File: config.mk
export PLATFORM = asap7
export DESIGN_NAME = vend_ctrl
export DESIGN_NICKNAME = d
export VERILOG_FILES = /design/src/rtl/vend_ctrl.sv
export SDC_FILE = /design/constraint.sdc
export NUM_CORES = 1
export LEC_CHECK = 0
export BUFFER_PORTS_ARGS = -buffer_cell BUFx2_ASAP7_75t_R
export CORE_MARGIN = 0.75
export CORE_UTILIZATION = 40
export CORNER = TC
export DETAILED_ROUTE_END_ITERATION = 8
export HOLD_SLACK_MARGIN = 15.0
export PLACE_DENSITY = 0.72
export SLEW_MARGIN = 20
export SYNTH_ARGS = -nofsm -noshare
export SYNTH_HDL_FRONTEND = slang
export SYNTH_SLANG_ARGS = --single-unit
File: constraint.sdc
# times in ps, capacitances in fF
create_clock -name clk -period 330 [get_ports clk]
set_input_delay 16.5 -clock clk [delete_from_list [all_inputs] [get_ports clk]]
set_output_delay 16.5 -clock clk [all_outputs]
set_load 0.5 [all_outputs]
File: src/rtl/vend_ctrl.sv
// vend_ctrl: vending transaction controller.
//
// Accepts coins into a running credit. Once the credit covers PRICE it runs
// a 4-phase dispense handshake, then returns any surplus one nickel at a time
// through a 4-phase change handshake. Cancel, collect-phase inactivity and a
// dispenser acknowledge timeout all end in a refund of the remaining credit.
//
// Handshakes: disp_req/disp_ack and chg_req/chg_ack are 4-phase. A request
// rises, stays high until the matching ack is sampled high, then drops. The
// controller waits for the ack to return low before it raises the next
// request. An ack is honoured only while its request is high.
//
// Ports:
//   clk         rising-edge clock
//   arstn       asynchronous active-low reset
//   coin_valid  one-cycle coin strobe
//   coin_val    coin code: 0 nickel(1), 1 dime(2), 2 quarter(5), 3 invalid
//   cancel      user cancel, level-sampled
//   disp_ack    dispenser acknowledge
//   chg_ack     change-return acknowledge
//   coin_en     acceptor may present coins
//   coin_rej    one-cycle pulse, last strobed coin rejected
//   disp_req    dispense request
//   chg_req     return-one-nickel request
//   vend_done   one-cycle pulse on completed dispense
//   fault       one-cycle pulse on dispenser ack timeout
//   credit      current credit in 5-cent units
module vend_ctrl #(
    parameter int PRICE    = 3,
    parameter int CREDIT_W = 5,
    parameter int TIMEOUT  = 255,
    parameter int ACK_TO   = 63
) (
    input  logic                clk,
    input  logic                arstn,
    input  logic                coin_valid,
    input  logic [1:0]          coin_val,
    input  logic                cancel,
    input  logic                disp_ack,
    input  logic                chg_ack,
    output logic                coin_en,
    output logic                coin_rej,
    output logic                disp_req,
    output logic                chg_req,
    output logic                vend_done,
    output logic                fault,
    output logic [CREDIT_W-1:0] credit
);

    localparam logic [2:0] S_IDLE     = 3'd0;
    localparam logic [2:0] S_COLLECT  = 3'd1;
    localparam logic [2:0] S_DISP     = 3'd2;
    localparam logic [2:0] S_DISP_REL = 3'd3;
    localparam logic [2:0] S_CHANGE   = 3'd4;
    localparam logic [2:0] S_CHG_REL  = 3'd5;

    // One counter serves as the collect idle timer and the dispense ack timer;
    // the two are never live at the same time.
    localparam int CNT_MAX = (TIMEOUT > ACK_TO) ? TIMEOUT : ACK_TO;
    localparam int CNT_W   = $clog2(CNT_MAX + 1);
    localparam int SUM_W   = CREDIT_W + 1;

    localparam logic [SUM_W-1:0] CREDIT_MAX = {1'b0, {CREDIT_W{1'b1}}};

    logic [2:0]          state, nxt_state;
    logic [CNT_W-1:0]    cnt, nxt_cnt;
    logic [CREDIT_W-1:0] nxt_credit;
    logic [2:0]          coin_units;
    logic [SUM_W-1:0]    sum;
    logic                open, accept, reject;
    logic                nxt_vend, nxt_fault, chg_gap;

    always_comb begin
        case (coin_val)
            2'd0:    coin_units = 3'd1;
            2'd1:    coin_units = 3'd2;
            2'd2:    coin_units = 3'd5;
            default: coin_units = 3'd0;
        endcase
    end

    // Sum is one bit wider than credit so overflow is visible, not wrapped.
    assign sum    = {1'b0, credit} + SUM_W'(coin_units);
    assign open   = (state == S_IDLE) || (state == S_COLLECT);
    assign accept = open && coin_valid && (coin_val != 2'd3) && !cancel &&
                    (sum <= CREDIT_MAX);
    assign reject = coin_valid && !accept;

    always_comb begin
        nxt_state  = state;
        nxt_cnt    = cnt;
        nxt_credit = credit;
        nxt_vend   = 1'b0;
        nxt_fault  = 1'b0;
        chg_gap    = 1'b0;
        case (state)
            S_IDLE: begin
                if (accept) begin
                    nxt_credit = sum[CREDIT_W-1:0];
                    nxt_cnt    = '0;
                    nxt_state  = (sum >= SUM_W'(PRICE)) ? S_DISP : S_COLLECT;
                end
            end
            S_COLLECT: begin
                if (accept) begin
                    nxt_credit = sum[CREDIT_W-1:0];
                    nxt_cnt    = '0;
                    if (sum >= SUM_W'(PRICE)) nxt_state = S_DISP;
                end else if (cancel) begin
                    nxt_state = S_CHANGE;
                    nxt_cnt   = '0;
                end else if (cnt == CNT_W'(TIMEOUT - 1)) begin
                    nxt_state = S_CHANGE;
                    nxt_cnt   = '0;
                end else begin
                    nxt_cnt = cnt + 1'b1;
                end
            end
            S_DISP: begin
                if (disp_ack) begin
                    nxt_credit = credit - CREDIT_W'(PRICE);
                    nxt_vend   = 1'b1;
                    nxt_state  = S_DISP_REL;
                end else if (cnt == CNT_W'(ACK_TO - 1)) begin
                    // Fault: credit kept for a full refund; chg_req is held
                    // off for one cycle so it rises the edge after fault.
                    nxt_fault = 1'b1;
                    chg_gap   = 1'b1;
                    nxt_state = S_CHANGE;
                    nxt_cnt   = '0;
                end else begin
                    nxt_cnt = cnt + 1'b1;
                end
            end
            S_DISP_REL: begin
                if (!disp_ack) nxt_state = (credit != '0) ? S_CHANGE : S_IDLE;
            end
            S_CHANGE: begin
                if (chg_req && chg_ack) begin
                    nxt_credit = credit - 1'b1;
                    nxt_state  = S_CHG_REL;
                end
            end
            S_CHG_REL: begin
                if (!chg_ack) nxt_state = (credit != '0) ? S_CHANGE : S_IDLE;
            end
            default: nxt_state = S_IDLE;
        endcase
    end

    // Outputs are registered from the next-state decode so they line up with
    // the state they describe.
    always_ff @(posedge clk or negedge arstn) begin
        if (!arstn) begin
            state     <= S_IDLE;
            cnt       <= '0;
            credit    <= '0;
            coin_en   <= 1'b1;
            coin_rej  <= 1'b0;
            disp_req  <= 1'b0;
            chg_req   <= 1'b0;
            vend_done <= 1'b0;
            fault     <= 1'b0;
        end else begin
            state     <= nxt_state;
            cnt       <= nxt_cnt;
            credit    <= nxt_credit;
            coin_en   <= (nxt_state == S_IDLE) || (nxt_state == S_COLLECT);
            coin_rej  <= reject;
            disp_req  <= (nxt_state == S_DISP);
            chg_req   <= (nxt_state == S_CHANGE) && !chg_gap;
            vend_done <= nxt_vend;
            fault     <= nxt_fault;
        end
    end

endmodule
==> flow_metrics.tcl, run 1 <==
set metrics [dict create \
    outcome "finished clean" \
    die_area_um2 82.8 \
    dieHeight_um 9.10 \
    clkTransAtPathRegs_ps 38 \
    gp_congestion 0.512 \
    hp-class "primary input to register" \
    slew_violations 0 \
    cpMaxStageDelayCell "DFFASRHQNx1" \
    synthTopCellsByArea "DFFASRHQNx1, AND3x1, INVx1" \
    diodes 0 \
    clk_path_buf_depth 2 \
    worst_pin_slew_ps 101 \
    synthCells 176 \
    cts_made_buffers 3 \
    num_vias 1743 \
    r2r_cells 9 \
    post-route-min-period_ps 319 \
    gr-usage-all-layers_pct 6.85 \
    seq_area_frac_synth_pct 36.1 \
    period_share_pct 96.8 \
    cp-start-kind "register" \
    cts_tree "built" \
    area_delta_synth_final_pct 22.6 \
    drtIter0Drc 24 \
    placed_area_um2 27.2 \
    critPathCaptureType "register" \
    synth_area_leader_cell "DFFASRHQNx1" \
    hpwl_um 321 \
    initial_core_util_pct 41.9 \
    cp_max_fo 3 \
    irDropWorstVdd_mv 2.01 \
    power_density_nw_per_um2 10500 \
    hold_viol_final 0 \
    rows 27 \
    slew_headroom_pct 68.4 \
    crit_arrival_ps 355 \
    numClockSinks 22 \
    setup_tns_ps 0 \
    hold_path_end "coin_rej" \
    yosysTopAreaCellShare_pct 36.1 \
    seq_area_um2 8.34 \
    die_w_um 9.10 \
    drcViolationCount 0 \
    ys.warnings.count 1 \
    fillers 324 \
    rsz0062_at_grt "yes" \
    ys_types 41 \
    viasPerCell 6.05 \
    clockRootBuffer "BUFx2" \
    io_buffers 18 \
    final_nets 246 \
    htree_num_levels 1 \
    r2r_start "credit[0]" \
    grt_pass1_wl_um 709 \
    min_path_cells 5 \
    p_leak_nw 21.2 \
    avgRoutedWirePerCell_um 1.45 \
    first_pass_iters 2 \
    fin_skew_ps 4.28 \
    multi_input_area_um2 12.5 \
    overflow 0 \
    maxCapViolCount 0 \
    ioPinCount 19 \
    finalInstanceArea_um2 28.3 \
    r2r-end "coin_en" \
    reg2reg_slack_ps 11 \
    fmax_mhz 3130 \
    finalSetupViolations 0 \
    min_from "coin_valid" \
    worstPathRequired_ps 366 \
    post_synth.cell_area_avg_um2 0.131 \
    core_um2 55.1 \
    grt_pass1_vias 1575 \
    grt_max_degree 23 \
    ys_seq_elements 22 \
    syn_area_um2 23.1 \
    clock_latency_ps 48 \
    path_class "register to register" \
    routed_wirelength_um 419 \
    path_cells "INVx3 -> OAI21x1 -> OR2x2 -> FAx1 -> INVx1 -> AND5x1 -> OAI21x1 -> AO221x1 -> NOR2x1" \
    crit_path_max_incr_delay_ps 75 \
    drive_gt1_share_pct 35.0 \
    antenna_left 0 \
    path_common_cell "OAI21x1" \
]
## where the power goes
group / internal [mW] / total, mW / switching [mW]
registers: 0.0820 / 0.0990 / 0.0170
logic: 0.0877 / 0.165 / 0.0774
clock network: 0.00955 / 0.0335 / 0.0240
## state kept, by name, summed over array words and instances (netlist names)
name and flops:
coin_en 1, chg_req 1, cnt 8, vend_done 1, coin_rej 1, state 3, fault 1, credit 5
disp_req 1
## area by class of cell
type                       count  share of cell area (%)
clock buffer                   3                   0.772
inverter                      28                    4.48
multi-input combinational    115                    44.2
sequential                    22                    29.5
tap                           54                    5.56
tie                           22                    3.40
timing repair buffer          44                    12.1
## stage by stage
stage	worst slack, ps	hold slack, ps	std cells	util [%]	power (mW)
floorplan	-17.1	-10.2	197	-	0.211
global placement	16.3	34.7	273	49.4	0.259
detailed placement	13.6	35.3	273	49.4	0.259
CTS	11.9	17.8	287	51.2	0.293
global route	-4.56	18.8	288	51.4	0.311
finish	10.6	18.1	288	51.4	0.298
## cells by family (layout without fill, tap and decap cells)
family | count (synthesis) | count (layout) | share of synthesized area (%)
xor gates and xnor gates | 5 | 5 | 3.60
other | 1 | 22 | 0.189
and+or+nand+nor | 70 | 70 | 31.0
AOI/OAI and AO/OA | 38 | 38 | 17.9
DFF | 22 | 22 | 36.1
adders and majority gates | 2 | 2 | 1.77
buffers and inverters | 38 | 75 | 9.47
## cells in the mapped netlist
library cell,count
OR5x1,2
AND2x2,6
AOI21x1,6
AO21x2,2
XNOR2x2,2
AO221x1,1
AO32x1,1
DFFASRHQNx1,22
INVx2,1
OR4x1,4
OAI22x1,2
NOR2x2,1
BUFx6f,1
AND3x2,2
FAx1,2
INVx1,26
NOR3x1,3
NAND2x1,13
NOR2x1,3
BUFx2,3
XOR2x2,1
NAND3x1,1
AO21x1,10
OA211x2,6
OR3x1,7
AND3x1,13
TIEHIx1,1
INVx3,1
AND5x1,3
AND2x4,1
OR5x2,1
BUFx3,5
BUFx4f,1
OR4x2,1
OA21x2,5
NAND2x2,1
NOR3x2,1
XNOR2x1,2
AND4x1,4
OR2x2,3
OAI21x1,5
## worst max path at each step
stage                     cells past startpoint      start       to  slack [ps]
after floorplan                              10  credit[0]  coin_en         -17
after global placement                        9  credit[0]  coin_en          16
after detailed placement                      9  credit[0]  coin_en          14
after CTS                                     9  credit[0]  coin_en          12
after global routing                          9  credit[0]  coin_en          -5
final                                         9  credit[0]  coin_en          11
## cells in the final DEF (no fill, tap or decap), drive strengths merged, types with 2 or more instances in the layout
cell type and n:
AND2 7, AND3 15, AND4 4, AND5 3
AO21 12, AOI21 6, BUF 47, DFFASRHQN 22
FA 2, INV 28, NAND2 14, NOR2 4
NOR3 4, OA21 5, OA211 6, OAI21 5
OAI22 2, OR2 3, OR3 7, OR4 5
OR5 3, TIEHI 22, XNOR2 4
## layer usage
layer	up-vias	GRT usage (%)	wire length [um]
M1	687	-	-
M2	972	16.3	176
M3	73	14.0	209
M4	11	1.03	25
M5	0	1.67	8
M6	0	0	0
M7	-	0	0
## timing repair
action                                  in CTS  in global routing
gates resized for setup                      0                  0
hold buffers                                11                  0
endpoints found under the setup margin       0                  2
endpoints found under the hold margin       29                  0
setup buffers                                0                  1
## worst max-delay path: cells and delay by family, from the launching register on
| family | cells | cell delay [ps] |
|---|---|---|
| buffers and inverters | 2 | 29 |
| and+or+nand+nor | 3 | 85 |
| DFF | 1 | 75 |
| adders and majority gates | 1 | 54 |
| AOI/OAI and AO/OA | 3 | 62 |
Note: power is estimated with default switching activity, not from simulation.
==> inputs of run 2 (changes only) <==
--- a/config.mk
+++ b/config.mk
@@ -12,6 +12,7 @@
 export DETAILED_ROUTE_END_ITERATION = 8
 export HOLD_SLACK_MARGIN = 15.0
 export PLACE_DENSITY = 0.72
+export REMOVE_ABC_BUFFERS = 1
 export SLEW_MARGIN = 20
 export SYNTH_ARGS = -nofsm -noshare
 export SYNTH_HDL_FRONTEND = slang
==> run 2 against run 1 <==
Worst hold slack improved by 0.74 ps. Largest power group unchanged. Clock skew rose by 0.73 ps. Combinational power hardly changed.
==> flow_metrics.tcl, run 2 (synthesis results as in run 1) <==
set metrics [dict create \
    rows 27 \
    drtIter0Drc 24 \
    fmax_mhz 3100 \
    dp.cells 277 \
    gp_congestion 0.537 \
    mostFrequentLayoutCell "BUFx2" \
    internal_power_mw 0.179 \
    gr-usage-all-layers_pct 6.78 \
    dieHeight_um 9.10 \
    whs_ps 18.9 \
    clk_path_buf_depth 2 \
    crit_arrival_ps 353 \
    seq_area_um2 8.34 \
    fin_skew_ps 5.01 \
    layout_common_cells "BUFx2, INVx1, DFFASRHQNx1, TIEHIx1, BUFx3" \
    path_class "register to register" \
    stdcell_count 292 \
    finalSetupViolations 0 \
    outcome "finished clean" \
    core_um2 55.1 \
    seqPwrFrac_pct 33.2 \
    p_leak_nw 22.0 \
    min_from "coin_valid" \
    htree_num_levels 1 \
    cp_max_fo 3 \
    first_pass_iters 2 \
    reg_top3 "cnt (8), credit (5), state (3)" \
    initial_core_util_pct 41.9 \
    avgRoutedWirePerCell_um 1.43 \
    reg2reg_slack_ps 8 \
    r2r_start "credit[0]" \
    maxCapViolCount 0 \
    drive_gt1_share_pct 36.1 \
    clockRootBuffer "BUFx2" \
    cp-start-kind "register" \
    multi_input_area_um2 12.5 \
    diodes 0 \
    rsz0062_at_grt "yes" \
    ioPinCount 19 \
    num_vias 1751 \
    r2r_cells 9 \
    min_path_cells 5 \
    comb_power_share_pct 55.9 \
    die_w_um 9.10 \
    overflow 0 \
    grt_pass1_vias 1582 \
    swShare_pct 39.7 \
    hold_path_end "coin_rej" \
    top_register "cnt" \
    hp-class "primary input to register" \
    area_delta_synth_final_pct 24.1 \
    numClockSinks 22 \
    final_nets 250 \
    critPathCaptureType "register" \
    drcViolationCount 0 \
    hpwl_um 321 \
    routed_wirelength_um 418 \
    fillers 314 \
    cts_tree "built" \
    clock_latency_ps 48 \
    die_area_um2 82.8 \
    antenna_left 0 \
    hold_viol_final 0 \
    switchingPower_mw 0.118 \
    worst_pin_slew_ps 102 \
    slew_violations 0 \
    clkPwrFrac_pct 10.9 \
    post-route-min-period_ps 322 \
    grt_max_degree 23 \
    power_density_nw_per_um2 10400 \
    finalPower_mw 0.297 \
    cts_made_buffers 3 \
    irDropWorstVdd_mv 2.37 \
    io_buffers 18 \
    grt_pass1_wl_um 698 \
    period_share_pct 97.7 \
    clkTransAtPathRegs_ps 38 \
    r2r-end "coin_en" \
    slew_headroom_pct 68.0 \
    worstPathRequired_ps 361 \
    viasPerCell 6.00 \
    largest_reg_flops 8 \
]
[run 2: cell count changes in the layout (fill, tap and decap cells not counted), sizes merged]
cell / delta
BUF: +4
[run 2: per-stage QoR]
stage	setup slack [ps]	TNS [ps]	instance area [um2]	util, %
finish	7.66	0	28.7	52.0
global route	-6.08	-6.08	28.7	52.0
global placement	22.8	0	27.6	50.0
floorplan	-9.17	-25.1	23.1	-
CTS	8.10	0	28.6	51.9
detailed placement	14.7	0	27.6	50.0
[run 2: worst max-delay path by stage]
stage / startpoint / to / slack, ps / cells after the start
floorplan: credit[0] / coin_en / -9 / 9
global placement: credit[0] / coin_en / 23 / 9
detailed placement: credit[0] / coin_en / 15 / 9
CTS: credit[0] / coin_en / 8 / 9
global route: credit[0] / coin_en / -6 / 9
finish: credit[0] / coin_en / 8 / 9
[run 2: critical path, stage by stage, from the launching register on]
cell         delay, ps
DFFASRHQNx1         76
INVx3               14
OAI21x1             12
OR2x2               27
FAx1                54
INVx1               16
AND5x1              44
OAI21x1             14
AO221x1             36
NOR2x1              13
[run 2: cell type report]
| cell class | count | area share [%] |
|---|---|---|
| repair buffers | 48 | 13.2 |
| clock buffers | 3 | 0.763 |
| flip-flops and latches | 22 | 29.1 |
| tie cells | 22 | 3.36 |
| inverters | 28 | 4.43 |
| well taps | 54 | 5.49 |
| multi-input cells | 115 | 43.7 |
[run 2: what timing repair did]
| action | 4_1_cts | 5_1_grt |
|---|---|---|
| setup endpoints to repair | 0 | 1 |
| setup buffers | 0 | 1 |
| gates resized for setup | 0 | 0 |
| hold buffers | 11 | 0 |
| hold endpoints to repair | 29 | 0 |
[run 2: power groups by stage]
stage,Combinational [mW],Sequential [mW],Clock (mW)
5_1_grt,0.175,0.100,0.0363
3_3_place_gp,0.157,0.101,0
6_report,0.166,0.0988,0.0325
2_1_floorplan,0.0944,0.112,0
3_5_place_dp,0.158,0.101,0
4_1_cts,0.161,0.0989,0.0341
[run 2: per-layer routing]
layer,global-route usage [%],wire length [um],up-vias
M1,-,-,695
M2,16.0,170,969
M3,14.0,210,76
M4,1.18,29,11
M5,1.61,7,0
M6,0,0,0
M7,0,0,-
==> inputs of run 3 (changes only) <==
--- a/config.mk
+++ b/config.mk
@@ -11,7 +11,8 @@
 export CORNER = TC
 export DETAILED_ROUTE_END_ITERATION = 8
 export HOLD_SLACK_MARGIN = 15.0
-export PLACE_DENSITY = 0.72
+export MAX_ROUTING_LAYER = M5
+export PLACE_DENSITY_LB_ADDON = 0.3
 export REMOVE_ABC_BUFFERS = 1
 export SLEW_MARGIN = 20
 export SYNTH_ARGS = -nofsm -noshare
==> run 3 against run 2 <==
Non-clock buffer count decreased by 1. Total power decreased by 0.47%. First-iteration DRC count decreased by 75%. Via count decreased by 1.7%. Wire length increased by 1.7%. Sequential cell count unchanged. Clock-buffer cell count unchanged. Global-route usage increased by 2.4 points. Worst hold slack got worse by 2.3 ps. Core utilization decreased by 0.053 points. Sequential power about the same. Critical path type unchanged. Largest power group unchanged.
==> flow_metrics.tcl, run 3 (synthesis results as in run 1) <==
set metrics [dict create \
    grt_pass1_vias 1659 \
    gr-usage-m2_pct 16.6 \
    wl_m3_um 220 \
    path_cells "INVx3 -> OAI21x1 -> OR2x2 -> FAx1 -> INVx1 -> AND5x1 -> OAI21x1 -> AO221x1 -> NOR2x1" \
    numClockSinks 22 \
    cts_made_buffers 3 \
    min_path_cells 5 \
    diodes 0 \
    hp-class "primary input to register" \
    drcViolationCount 0 \
    swShare_pct 40.3 \
    htree_num_levels 1 \
    first_pass_iters 3 \
    irDropWorstVdd_mv 2.50 \
    dp_slack_ps 15.7 \
    drive_gt1_share_pct 36.1 \
    clockRootBuffer "BUFx2" \
    cts_tree "built" \
    grt_pass1_wl_um 718 \
    busiest_layer "M2" \
    seqPwrFrac_pct 33.4 \
    layout_common_cells "BUFx2, INVx1, DFFASRHQNx1, TIEHIx1, BUFx3" \
    finalSetupViolations 0 \
    post-route-min-period_ps 317 \
    final_nets 249 \
    overflow 0 \
    critPathCaptureType "register" \
    num_vias 1722 \
    switchingPower_mw 0.119 \
    routed_wirelength_um 425 \
    period_share_pct 96.2 \
    die_w_um 9.10 \
    internal_power_mw 0.177 \
    rsz0062_at_grt "no" \
    worst_pin_slew_ps 102 \
    outcome "finished clean" \
    hold_viol_final 0 \
    io_buffers 18 \
    stdcell_count 292 \
    gr-usage-all-layers_pct 9.14 \
    clkPwrFrac_pct 12.4 \
    cp_max_fo 3 \
    gr-usage-m3_pct 14.5 \
    crit_path_max_incr_delay_ps 76 \
    largest_reg_flops 8 \
    clkTransAtPathRegs_ps 42 \
    clock_latency_ps 49 \
    fmax_mhz 3150 \
    mostFrequentLayoutCell "BUFx2" \
    cp-startpoint "credit[0]" \
    crit_arrival_ps 356 \
    wl_m4_um 19 \
    min_from "chg_ack" \
    power_density_nw_per_um2 10300 \
    r2r_cells 9 \
    maxCapViolCount 0 \
    slew_headroom_pct 68.1 \
    comb_power_share_pct 54.2 \
    cp-start-kind "register" \
    die_area_um2 82.8 \
    slew_violations 0 \
    setup_ws_ps 12.5 \
    top_register "cnt" \
    ioPinCount 19 \
    path_class "register to register" \
    gp_congestion 0.587 \
    p_leak_nw 21.9 \
    hpwl_um 330 \
    use_m4_pct 0.771 \
    path_common_cell "OAI21x1" \
    drtIter0Drc 6 \
    r2r_start "credit[0]" \
    core_um2 55.1 \
    rows 27 \
    m2Wirelength_um 173 \
    avgRoutedWirePerCell_um 1.46 \
    clk_path_buf_depth 2 \
    initial_core_util_pct 41.9 \
    antenna_left 0 \
    fin_skew_ps 5.10 \
    reg_top3 "cnt (8), credit (5), state (3)" \
    area_delta_synth_final_pct 24.0 \
    cpMaxStageDelayCell "DFFASRHQNx1" \
    dp.cells 276 \
    worstPathRequired_ps 368 \
    viasPerCell 5.90 \
    grt_max_degree 23 \
    dieHeight_um 9.10 \
]
-- run 3: routing by layer --
metal / up-vias / part of all wire, %
M7: - / 0
M6: 0 / 0
M5: 0 / 2.6
M4: 12 / 4.5
M3: 63 / 52
M2: 952 / 41
M1: 695 / -
-- run 3: layout make-up --
| class | count | area [um2] |
|---|---|---|
| tie | 22 | 0.962 |
| inverter | 28 | 1.27 |
| clock buffer | 3 | 0.219 |
| clock inverter | 1 | 0.0729 |
| sequential | 22 | 8.34 |
| multi-input combinational | 115 | 12.5 |
| timing repair buffer | 47 | 3.67 |
| tap | 54 | 1.57 |
| fill | 313 | 26.5 |
-- run 3: final timing paths --
path                                  end  slack [ps]
worst max-delay path              coin_en          13
worst max register to register    coin_en          13
worst min-delay path             state[0]          17
max in group asynchronous         coin_en         257
min in group asynchronous          cnt[7]          20
worst min register to register  credit[4]          71
-- run 3: stage by stage --
step	setup TNS [ps]	power, mW	util, %	hold WS (ps)	area [um2]
floorplan	-25.1	0.206	-	-10.2	23.1
global placement	0	0.259	49.8	35.6	27.5
detailed placement	0	0.260	49.8	35.5	27.5
CTS	0	0.297	52.0	15.7	28.6
global route	0	0.309	52.0	15.7	28.6
finish	0	0.296	52.0	16.6	28.6
-- run 3: critical path, delay by kind of cell, from the launching register on --
| kind | cells | cell delay, ps |
|---|---|---|
| adders and majority gates | 1 | 53 |
| buffers and inverters | 2 | 29 |
| AOI/OAI and AO/OA | 3 | 63 |
| DFF | 1 | 76 |
| and+or+nand+nor | 3 | 84 |
-- run 3: what timing repair did --
action	CTS	global route
endpoints found under the hold margin	30	0
endpoints found under the setup margin	0	0
setup buffers	0	0
hold buffers	12	0
resized for setup	0	0
-- run 3: power groups by stage --
stage                     clock network (mW)  logic (mW)  registers [mW]
final                                 0.0366       0.161          0.0988
after floorplan                            0      0.0944           0.112
after CTS                             0.0373       0.161          0.0992
after global routing                  0.0397       0.169           0.100
after detailed placement                   0       0.158           0.102
after global placement                     0       0.158           0.101
